===== src/rtl/vga_sync_decoder.sv =====
// VGA timing decoder: recovers pixel coordinates, measures line/frame lengths and reports lock.
// Define VGA_SYNC_DEC_ERRCNT_EN to build the saturating violation counter on err_count.
module vga_sync_decoder #(
  parameter int H_TOTAL     = 800,
  parameter int V_TOTAL     = 525,
  parameter int LOCK_FRAMES = 2
) (
  input  logic       clk,
  input  logic       rst,
  input  logic       vga_hs,
  input  logic       vga_vs,
  input  logic       vga_blank_n,
  output logic [9:0] pix_x,
  output logic [9:0] pix_y,
  output logic       pix_valid,
  output logic [9:0] line_len,
  output logic [9:0] frame_lines,
  output logic       locked,
  output logic       sync_error,
  output logic [7:0] err_count
);
  localparam logic [9:0] CNT_MAX = 10'h3FF;

  typedef enum logic [1:0] {SEARCH, MEASURE, LOCKED} state_t;

  state_t      state_q;
  logic [3:0]  gcnt_q;
  logic        hs_seen_q;
  logic        hs_q, hs_q2, vs_q, vs_q2, blank_q, blank_q2;
  logic [9:0]  hcnt_q, hcnt_d, vcnt_q, vcnt_d;
  logic [9:0]  pix_x_q, pix_x_d, pix_y_q, pix_y_d;
  logic [9:0]  line_len_q, line_len_d, frame_lines_q, frame_lines_d;
  logic        sync_error_q;

  logic        hs_fall, vs_fall, blank_fall;
  logic [10:0] hlen;
  logic        hs_missing, line_bad, frame_ok, err_d;

  assign hs_fall    = hs_q2 & ~hs_q;
  assign vs_fall    = vs_q2 & ~vs_q;
  assign blank_fall = blank_q2 & ~blank_q;
  assign hlen       = {1'b0, hcnt_q} + 11'd1;
  assign frame_ok   = (vcnt_q == 10'(V_TOTAL));
  assign hs_missing = (state_q != SEARCH) && (hcnt_q == CNT_MAX);
  // The first hs edge after realignment closes a partial line, so MEASURE skips it.
  assign line_bad   = hs_fall && (hlen != 11'(H_TOTAL)) &&
                      ((state_q == LOCKED) || ((state_q == MEASURE) && hs_seen_q));
  assign err_d      = hs_missing | line_bad | (vs_fall && !frame_ok && (state_q != SEARCH));

  always_comb begin
    hcnt_d     = (hcnt_q == CNT_MAX) ? hcnt_q : hcnt_q + 10'd1;
    line_len_d = line_len_q;
    if (hs_fall) begin
      hcnt_d     = '0;
      line_len_d = hlen[10] ? CNT_MAX : hlen[9:0];
    end
    vcnt_d        = vcnt_q;
    frame_lines_d = frame_lines_q;
    if (vs_fall) begin
      vcnt_d        = '0;
      frame_lines_d = vcnt_q;
    end else if (hs_fall && (vcnt_q != CNT_MAX)) begin
      vcnt_d = vcnt_q + 10'd1;
    end
    pix_x_d = '0;
    if (blank_q && blank_q2)
      pix_x_d = (pix_x_q == CNT_MAX) ? pix_x_q : pix_x_q + 10'd1;
    pix_y_d = pix_y_q;
    if (vs_fall)
      pix_y_d = '0;
    else if (blank_fall && (pix_y_q != CNT_MAX))
      pix_y_d = pix_y_q + 10'd1;
  end

  always_ff @(posedge clk) begin
    if (rst) begin
      state_q   <= SEARCH;
      gcnt_q    <= '0;
      hs_seen_q <= 1'b0;
    end else if (hs_missing || line_bad) begin
      state_q <= SEARCH;
    end else begin
      case (state_q)
        SEARCH: if (vs_fall) begin
          state_q   <= MEASURE;
          gcnt_q    <= '0;
          hs_seen_q <= 1'b0;
        end
        MEASURE: begin
          if (hs_fall) hs_seen_q <= 1'b1;
          if (vs_fall) begin
            if (frame_ok) begin
              gcnt_q <= gcnt_q + 4'd1;
              if (gcnt_q + 4'd1 == 4'(LOCK_FRAMES)) state_q <= LOCKED;
            end else begin
              gcnt_q <= '0;
            end
          end
        end
        LOCKED: if (vs_fall && !frame_ok) begin
          state_q <= MEASURE;
          gcnt_q  <= '0;
        end
        default: state_q <= SEARCH;
      endcase
    end
  end

  always_ff @(posedge clk) begin
    if (rst) begin
      hs_q          <= 1'b0;
      hs_q2         <= 1'b0;
      vs_q          <= 1'b0;
      vs_q2         <= 1'b0;
      blank_q       <= 1'b0;
      blank_q2      <= 1'b0;
      hcnt_q        <= '0;
      vcnt_q        <= '0;
      pix_x_q       <= '0;
      pix_y_q       <= '0;
      line_len_q    <= '0;
      frame_lines_q <= '0;
      sync_error_q  <= 1'b0;
    end else begin
      hs_q          <= vga_hs;
      hs_q2         <= hs_q;
      vs_q          <= vga_vs;
      vs_q2         <= vs_q;
      blank_q       <= vga_blank_n;
      blank_q2      <= blank_q;
      hcnt_q        <= hcnt_d;
      vcnt_q        <= vcnt_d;
      pix_x_q       <= pix_x_d;
      pix_y_q       <= pix_y_d;
      line_len_q    <= line_len_d;
      frame_lines_q <= frame_lines_d;
      sync_error_q  <= err_d;
    end
  end

`ifdef VGA_SYNC_DEC_ERRCNT_EN
  logic [7:0] err_count_q;
  always_ff @(posedge clk) begin
    if (rst)
      err_count_q <= '0;
    else if (err_d && (err_count_q != 8'hFF))
      err_count_q <= err_count_q + 8'd1;
  end
  assign err_count = err_count_q;
`else
  assign err_count = '0;
`endif

  assign pix_x       = pix_x_q;
  assign pix_y       = pix_y_q;
  assign locked      = (state_q == LOCKED);
  assign pix_valid   = blank_q2 & locked;
  assign line_len    = line_len_q;
  assign frame_lines = frame_lines_q;
  assign sync_error  = sync_error_q;
endmodule

===== config.mk =====
export PLATFORM = asap7
export DESIGN_NAME = vga_sync_decoder
export DESIGN_NICKNAME = d
export VERILOG_FILES = /design/src/rtl/vga_sync_decoder.sv
export SDC_FILE = /design/constraint.sdc
export NUM_CORES = 1
export LEC_CHECK = 0
export BUFFER_PORTS_ARGS = -buffer_cell BUFx2_ASAP7_75t_R
export CAP_MARGIN = 20
export CORE_MARGIN = 1
export CORE_UTILIZATION = 35
export CORNER = BC
export CTS_BUF_LIST = BUFx4_ASAP7_75t_R BUFx8_ASAP7_75t_R
export DETAILED_ROUTE_END_ITERATION = 10
export PLACE_DENSITY_LB_ADDON = 0.12
export SKIP_LAST_GASP = 1
export SYNTH_ARGS = -nofsm -noshare
export SYNTH_HDL_FRONTEND = slang
export SYNTH_SLANG_ARGS = --single-unit
export TNS_END_PERCENT = 5

===== constraint.sdc =====
# times in ps, capacitances in fF
create_clock -name clk -period 245 [get_ports clk]
set_input_delay 36.75 -clock clk [delete_from_list [all_inputs] [get_ports clk]]
set_output_delay 36.75 -clock clk [all_outputs]
set_load 0.5 [all_outputs]

==> results.yml, run 1 <==
power:
  comb_power_share: 0.070
  clock_power_share: 0.350
  sw_frac_of_total: 0.236
  p_leak_uw: 0.0369
  power.switching_uw: 193
  cellInternalPower_uw: 624
  vdd.ir_drop.worst_v: 0.00341
  power_density_mw_per_mm2: 14100
  pwr-share-seq: 0.579
  fin_total_pwr_uw: 817
die:
  die_x_um: 14.0
  ioPinCount: 56
  rows: 44
  start_util: 0.355
  fp.dieH_um: 14.0
  core_area_um2: 142
  die-area_um2: 197
synth:
  ys_ff_latch: 74
  synth_area_leader_cell: "DFFHQNx1"
  syn_area_um2: 50.6
  synth_cell_type_count: 33
  syn_avg_cell_area_um2: 0.126
  ys_warn_count: 1
  synthTopCellsByCount: "74 x DFFHQNx1, 67 x INVx1, 26 x BUFx2, 26 x OA211x2"
  ys.flop_type: "DFFHQNx1"
  yosys-top-cells-area: "DFFHQNx1 43%, OA211x2 6.0%, INVx1 5.8%"
  yosysSeqAreaShare: 0.426
  synthCells: 401
  synth_most_common_cell: "DFFHQNx1"
  async_flop_share: 0
  synth_top_area_frac: 0.426
detailed_routing:
  ant_nets: 0
  drc: 0
  m2_length_um: 389
  routed_wl_um: 934
  vias: 3446
  wl_m4_um: 76
  wl_per_cell_um: 1.70
  dr_wl_m3_um: 438
  drtIter0Drc: 61
  dr.pass1.iters: 4
  via_per_inst: 6.28
setup_path:
  end_kind: "register"
  path_class: "reg -> reg"
  crit_path_max_fanout: 4
  start_kind: "register"
  required_ps: 284
  cp.arrival_ps: 257
layout:
  layout.area.seq_um2: 21.6
  area_growth_pct: 14.4
  antenna_cells: 0
  nets: 462
  layout-drive-gt1-share: 0.356
  final_area_um2: 57.9
  multi_input_area_um2: 24.0
  fillCellCount: 755
clocking:
  cts-resized-gates: 0
  insertion_delay_ps: 47
  cts_tree: "built"
  path_clk_slew_ps: 17
  root_buffer: "BUFx4"
  h-tree-depth: 3
  clock-sinks: 74
  numCtsBuffers: 9
  clockBufferDepth: 2
global_route:
  grt_max_degree: 27
  grt_overflow: 0
  grtUsageTotal: 0.0614
  grt_pass1_wl_mm: 1.53
  grt_pass1_vias: 3340
timing:
  fmax_mhz: 4590
  fin_crit_sh: 0.890
  hold_viol_final: 0
  slew_headroom: 0.778
  fin_ws_ps: 27.0
  worst_pin_slew_ps: 71.1
  finClkSkew_ps: 2.99
  rsz0062_at_grt: "no"
  slew_viol_final: 0
  fin_setup_tns_ps: 0
  period_minus_slack_ps: 218
  setup_viol: 0
place:
  routabilityCongestion: 0.540
  dp_worst_setup_slack_ps: 24.2
  post_dp_cell_area_um2: 56.2
  portBuffers: 47
  hpwl_um: 692
job:
  drv_cap: 0
hold_path:
  hp-class: "in -> reg"
outcome:
  status: "finished, final reports clean"
==> cells by family (layout without fill, tap and decap cells) <==
| kind of cell | after synthesis | after routing | synth area share |
|---|---|---|---|
| simple gates | 149 | 149 | 0.278 |
| buf+inv | 94 | 147 | 0.0982 |
| flops | 74 | 74 | 0.426 |
| compound gates | 73 | 73 | 0.165 |
| xor+xnor | 10 | 10 | 0.0317 |
| other cells | 1 | 8 | 0.000864 |
==> power groups by stage <==
stage,logic (uW),clock network (uW),registers [uW]
2_1_floorplan,47.7,0,488
3_3_place_gp,57.0,0,490
3_5_place_dp,57.2,0,490
4_1_cts,58.0,293,473
5_1_grt,61.5,307,474
6_report,57.5,286,473
==> cells in the final DEF (no fill, tap or decap), types with 10 or more instances in the layout <==
cell type,instances
BUFx3,15
OR3x1,24
NOR2x1,17
OR2x2,11
NAND2x1,22
BUFx4,11
BUFx2,50
OA211x2,26
AND2x2,24
AO21x1,15
AND3x1,21
OR4x1,10
INVx1,67
DFFHQNx1,74
==> worst max-delay path: stages, from the launching register on <==
cell      delay (ps)
DFFHQNx1          45
OR5x1             38
OR4x1             27
OA211x2           32
NOR2x2            13
AND5x2            33
AO32x2            23
==> layer usage <==
layer,vias to the layer above,part of all wire,GRT usage
M6,0,0,0
M7,-,0,0
M5,0,0.031,0.0208
M3,143,0.47,0.115
M4,33,0.081,0.0319
M2,1833,0.42,0.134
M1,1437,-,-
==> path summary, 6_finish.rpt <==
check | startpoint | end | slack (ps) | cells past startpoint
max | hcnt_q[3]$_SDFFE_PP0N_ | gcnt_q[2]$_SDFFE_PP0P_ | 27 | 6
min | vga_blank_n | blank_q$_SDFF_PP0_ | 12 | 3
max reg2reg | hcnt_q[3]$_SDFFE_PP0N_ | gcnt_q[2]$_SDFFE_PP0P_ | 27 | 6
min reg2reg | blank_q$_SDFF_PP0_ | blank_q2$_SDFF_PP0_ | 39 | 1
==> metrics by stage <==
stage | hold WS [ps] | instances | util
after floorplan | 32.8 | 408 | -
after global placement | 38.8 | 531 | 0.395
after detailed placement | 39.1 | 531 | 0.395
after CTS | 1.05 | 548 | 0.406
after global routing | 8.52 | 549 | 0.407
final | 12.4 | 549 | 0.407
==> registers in the layout, indices dropped and copies added (netlist names) <==
name / flops
frame_lines: 10
hcnt_q: 10
line_len: 10
pix_x: 10
pix_y: 10
vcnt_q: 10
gcnt_q: 4
state_q: 2
blank_q: 1
blank_q2: 1
hs_q: 1
hs_q2: 1
hs_seen_q: 1
sync_error: 1
vs_q: 1
vs_q2: 1
==> cell type report <==
| cell class | count | area share |
|---|---|---|
| multi-input cells | 232 | 0.415 |
| repair buffers | 65 | 0.0856 |
| clock inverters | 3 | 0.00327 |
| inverters | 67 | 0.0506 |
| flip-flops and latches | 74 | 0.373 |
| tie cells | 8 | 0.00604 |
| well taps | 88 | 0.0443 |
| clock buffers | 12 | 0.0224 |
==> repair_timing <==
| item | CTS | global route |
|---|---|---|
| setup endpoints to repair | 0 | 0 |
| hold endpoints to repair | 2 | 1 |
| setup buffers | 0 | 0 |
| hold buffers | 2 | 1 |
Power figures use the tool's default switching activity.
==> run 2: changes to the inputs <==
- CORE_UTILIZATION: 35 -> 59
==> results.yml, run 2 (same netlist as run 1, synthesis figures left out) <==
outcome:
  status: "finished, final reports clean"
global_route:
  grtUsageTotal: 0.0853
  grt_pass1_wl_mm: 1.40
  grt_overflow: 0
  grt_pass1_vias: 3270
  grt_max_degree: 26
power:
  p_leak_uw: 0.0366
  power_density_mw_per_mm2: 14300
  vdd.ir_drop.worst_v: 0.00368
job:
  drv_cap: 0
clocking:
  hold_buffers: 0
  root_buffer: "BUFx4"
  cts_setup_buffers: 0
  h-tree-depth: 3
  insertion_delay_ps: 47
  clockBufferDepth: 2
  clock-sinks: 74
  cts-resized-gates: 0
  path_clk_slew_ps: 16
  cts_tree: "built"
  numCtsBuffers: 9
die:
  die-area_um2: 127
  start_util: 0.597
  fp.dieH_um: 11.3
  core_area_um2: 84.8
  ioPinCount: 56
  die_x_um: 11.3
  rows: 34
setup_path:
  path_class: "reg -> reg"
  critPathBufInv: 0
  crit_path_max_fanout: 4
  required_ps: 283
  end_kind: "register"
  start_kind: "register"
  cp_cell_sequence: "OR5x1 -> OR4x1 -> OA211x2 -> NOR2x2 -> AND5x2 -> AO32x2"
  cp.arrival_ps: 258
  r2r-end: "gcnt_q[2]$_SDFFE_PP0P_"
  cp_num_cells: 6
  reg2reg_depth: 6
  cp-startpoint: "hcnt_q[2]$_SDFFE_PP0N_"
  critical_path.top_delay_family: "simple AND/OR/NAND/NOR gates"
  r2r_slack_ps: 26
  crit_end: "gcnt_q[2]$_SDFFE_PP0P_"
  reg2reg_from: "hcnt_q[2]$_SDFFE_PP0N_"
  cp_slowest_cell: "DFFHQNx1"
  crit_path_max_incr_delay_ps: 48
detailed_routing:
  routed_wl_um: 854
  drc: 0
  ant_nets: 0
  via_per_inst: 6.61
  dr.pass1.iters: 3
  vias: 3481
  wl_per_cell_um: 1.62
  drtIter0Drc: 65
timing:
  fin_setup_tns_ps: 0
  hold_viol_final: 0
  whs_ps: 2.35
  fin_crit_sh: 0.896
  slew_viol_final: 0
  worst_pin_slew_ps: 68.9
  fmax_mhz: 4560
  rsz0062_at_grt: "no"
  setup_viol: 0
  period_minus_slack_ps: 219
  finClkSkew_ps: 2.92
  slew_headroom: 0.785
layout:
  mostFrequentLayoutCell: "DFFHQNx1"
  fillCellCount: 475
  layout-drive-gt1-share: 0.353
  layout_common_cells: "74 x DFFHQNx1, 67 x INVx1, 49 x BUFx2, 26 x OA211x2"
  area_growth_pct: 12.8
  layout.area.seq_um2: 21.6
  nets: 459
  multi_input_area_um2: 24.0
  antenna_cells: 0
  final_area_um2: 57.1
  fin_util: 0.674
place:
  hpwl_um: 639
  routabilityCongestion: 0.535
  portBuffers: 47
  post_dp_cell_area_um2: 55.4
hold_path:
  whs_path_depth: 2
  hp-class: "in -> reg"
-- run 2: worst min-delay path by stage --
stage | start | endpoint | slack (ps)
after floorplan | rst | blank_q2$_SDFF_PP0_ | 33
after global placement | pix_x[9]$_SDFFE_PP0N_ | pix_x[9]$_SDFFE_PP0N_ | 39
after detailed placement | pix_x[9]$_SDFFE_PP0N_ | pix_x[9]$_SDFFE_PP0N_ | 39
after CTS | vga_vs | vs_q$_SDFF_PP0_ | 0.8
after global routing | vga_hs | hs_q$_SDFF_PP0_ | 0.5
final | vga_hs | hs_q$_SDFF_PP0_ | 2
-- run 2: cell type report --
type / count / area share
Multi-Input combinational cell: 232 / 0.421
Sequential cell: 74 / 0.378
Timing Repair Buffer: 62 / 0.0825
Inverter: 67 / 0.0513
Tap cell: 68 / 0.0347
Clock buffer: 13 / 0.0232
Tie cell: 8 / 0.00613
Clock inverter: 3 / 0.00332
-- run 2: power by group --
part / internal [uW] / switching (uW) / leakage (uW) / total [uW]
logic: 26.7 / 28.1 / 0.0234 / 54.8
clock network: 131 / 155 / 0.00110 / 286
registers: 467 / 7.54 / 0.0121 / 474
-- run 2: stage by stage --
stage | cells | total power, uW | setup slack [ps]
after global routing | 527 | 832 | 19.8
after floorplan | 408 | 536 | 15.2
final | 527 | 815 | 25.5
after CTS | 525 | 816 | 26.4
after detailed placement | 509 | 545 | 23.4
after global placement | 509 | 545 | 24.5
-- run 2: metal layers --
metal  routed length (um)  global-route usage  up-vias
M3                    402               0.165      160
M1                      -                   -     1432
M6                      0                   0        0
M7                      0                   0        -
M2                    340               0.189     1856
M4                     84              0.0333       33
M5                     27              0.0318        0
==> run 3: changes to the inputs <==
- REMOVE_ABC_BUFFERS: not set -> 1
==> results.yml, run 3 (same netlist as run 1, synthesis figures left out) <==
die:
  die_x_um: 11.3
  start_util: 0.597
  core_area_um2: 84.8
  fp.dieH_um: 11.3
  ioPinCount: 56
  die-area_um2: 127
  rows: 34
layout:
  layout-drive-gt1-share: 0.354
  antenna_cells: 0
  layout_common_cells: "74 x DFFHQNx1, 67 x INVx1, 50 x BUFx2, 26 x OA211x2"
  fillCellCount: 486
  final_area_um2: 57.2
  nets: 462
  mostFrequentLayoutCell: "DFFHQNx1"
  layout.cells.non_filler: 528
  area_growth_pct: 13.0
hold_path:
  hp-class: "in -> reg"
  min_to: "hs_q$_SDFF_PP0_"
  whs_path_depth: 3
  min_from: "vga_hs"
place:
  hpwl_um: 644
  dp_worst_setup_slack_ps: 25.3
  dp.cells: 511
  routabilityCongestion: 0.559
  post_dp_cell_area_um2: 55.6
  portBuffers: 47
detailed_routing:
  via_per_inst: 6.67
  wl_per_cell_um: 1.64
  drc: 0
  vias: 3520
  routed_wl_um: 864
  drtIter0Drc: 88
  ant_nets: 0
  dr.pass1.iters: 4
clocking:
  root_buffer: "BUFx4"
  cts-resized-gates: 0
  clockBufferDepth: 2
  insertion_delay_ps: 46
  h-tree-depth: 3
  clock-sinks: 74
  path_clk_slew_ps: 17
  cts_tree: "built"
  numCtsBuffers: 9
timing:
  fin_setup_tns_ps: 0
  setup_viol: 0
  slew_headroom: 0.792
  worst_pin_slew_ps: 66.5
  fmax_mhz: 4600
  fin_ws_ps: 27.7
  finClkSkew_ps: 3.29
  rsz0062_at_grt: "no"
  period_minus_slack_ps: 217
  hold_viol_final: 0
  fin_crit_sh: 0.887
  slew_viol_final: 0
power:
  fin_total_pwr_uw: 804
  vdd.ir_drop.worst_v: 0.00438
  cellInternalPower_uw: 615
  comb_power_share: 0.071
  clock_power_share: 0.340
  sw_frac_of_total: 0.235
  power_density_mw_per_mm2: 14000
  power.switching_uw: 189
  pwr-share-seq: 0.589
  p_leak_uw: 0.0369
setup_path:
  start_kind: "register"
  path_class: "reg -> reg"
  r2r-end: "gcnt_q[2]$_SDFFE_PP0P_"
  cp.arrival_ps: 256
  end_kind: "register"
  reg2reg_depth: 6
  crit_path_max_fanout: 4
  required_ps: 283
  reg2reg_from: "hcnt_q[2]$_SDFFE_PP0N_"
  r2r_slack_ps: 28
outcome:
  status: "finished, final reports clean"
job:
  drv_cap: 0
global_route:
  grt_pass1_wl_mm: 1.42
  grt_max_degree: 18
  grt_pass1_vias: 3311
  grt_overflow: 0
  grtUsageTotal: 0.0865
-- run 3: power groups by stage --
| stage | Clock (uW) | Sequential [uW] | Combinational [uW] |
|---|---|---|---|
| 3_3_place_gp | 0 | 490 | 55.9 |
| 5_1_grt | 291 | 473 | 60.6 |
| 4_1_cts | 277 | 473 | 56.5 |
| 3_5_place_dp | 0 | 490 | 56.3 |
| 2_1_floorplan | 0 | 490 | 38.9 |
| 6_report | 274 | 473 | 57.2 |
-- run 3: final cells by class --
class	instances	area [um2]	share of cell area
Clock buffer	11	1.20	0.0209
Clock inverter	3	0.204	0.00357
Inverter	67	2.93	0.0512
Multi-Input combinational cell	232	24.0	0.420
Sequential cell	74	21.6	0.377
Tap cell	68	1.98	0.0346
Tie cell	8	0.350	0.00611
Timing Repair Buffer	65	4.96	0.0866
-- run 3: per-stage QoR --
step / hold WS [ps] / util
2_1_floorplan: 31.5 / -
3_3_place_gp: 38.7 / 0.656
3_5_place_dp: 39.1 / 0.656
4_1_cts: 0.111 / 0.673
5_1_grt: 9.60 / 0.675
6_report: 11.9 / 0.675
-- run 3: worst max path at each step --
stage,startpoint,to,slack [ps],depth (start not counted)
4_1_cts,hcnt_q[2]$_SDFFE_PP0N_,gcnt_q[2]$_SDFFE_PP0P_,29,6
3_3_place_gp,hcnt_q[2]$_SDFFE_PP0N_,gcnt_q[2]$_SDFFE_PP0P_,26,6
6_report,hcnt_q[2]$_SDFFE_PP0N_,gcnt_q[2]$_SDFFE_PP0P_,28,6
5_1_grt,hcnt_q[2]$_SDFFE_PP0N_,gcnt_q[2]$_SDFFE_PP0P_,25,6
2_1_floorplan,hcnt_q[2]$_SDFFE_PP0N_,gcnt_q[2]$_SDFFE_PP0P_,7,6
3_5_place_dp,hcnt_q[2]$_SDFFE_PP0N_,gcnt_q[2]$_SDFFE_PP0P_,25,6
-- run 3: worst max-delay path, stage by stage, from the launching register on --
cell and delay [ps]:
DFFHQNx1 47, OR5x1 38, OR4x1 26, OA211x2 31
NOR2x2 13, AND5x2 32, AO32x2 23
-- run 3: per-layer routing --
| metal | vias up | global-route usage | wire (um) |
|---|---|---|---|
| M1 | 1436 | - | - |
| M2 | 1857 | 0.195 | 338 |
| M3 | 184 | 0.166 | 410 |
| M4 | 43 | 0.0313 | 77 |
| M5 | 0 | 0.0328 | 37 |
| M6 | 0 | 0 | 0 |
| M7 | - | 0 | 0 |
-- run 3: what timing repair did --
item | CTS | global route
hold buffers | 0 | 3
endpoints found under the hold margin | 0 | 3
setup buffers | 0 | 0
setup endpoints to repair | 0 | 0
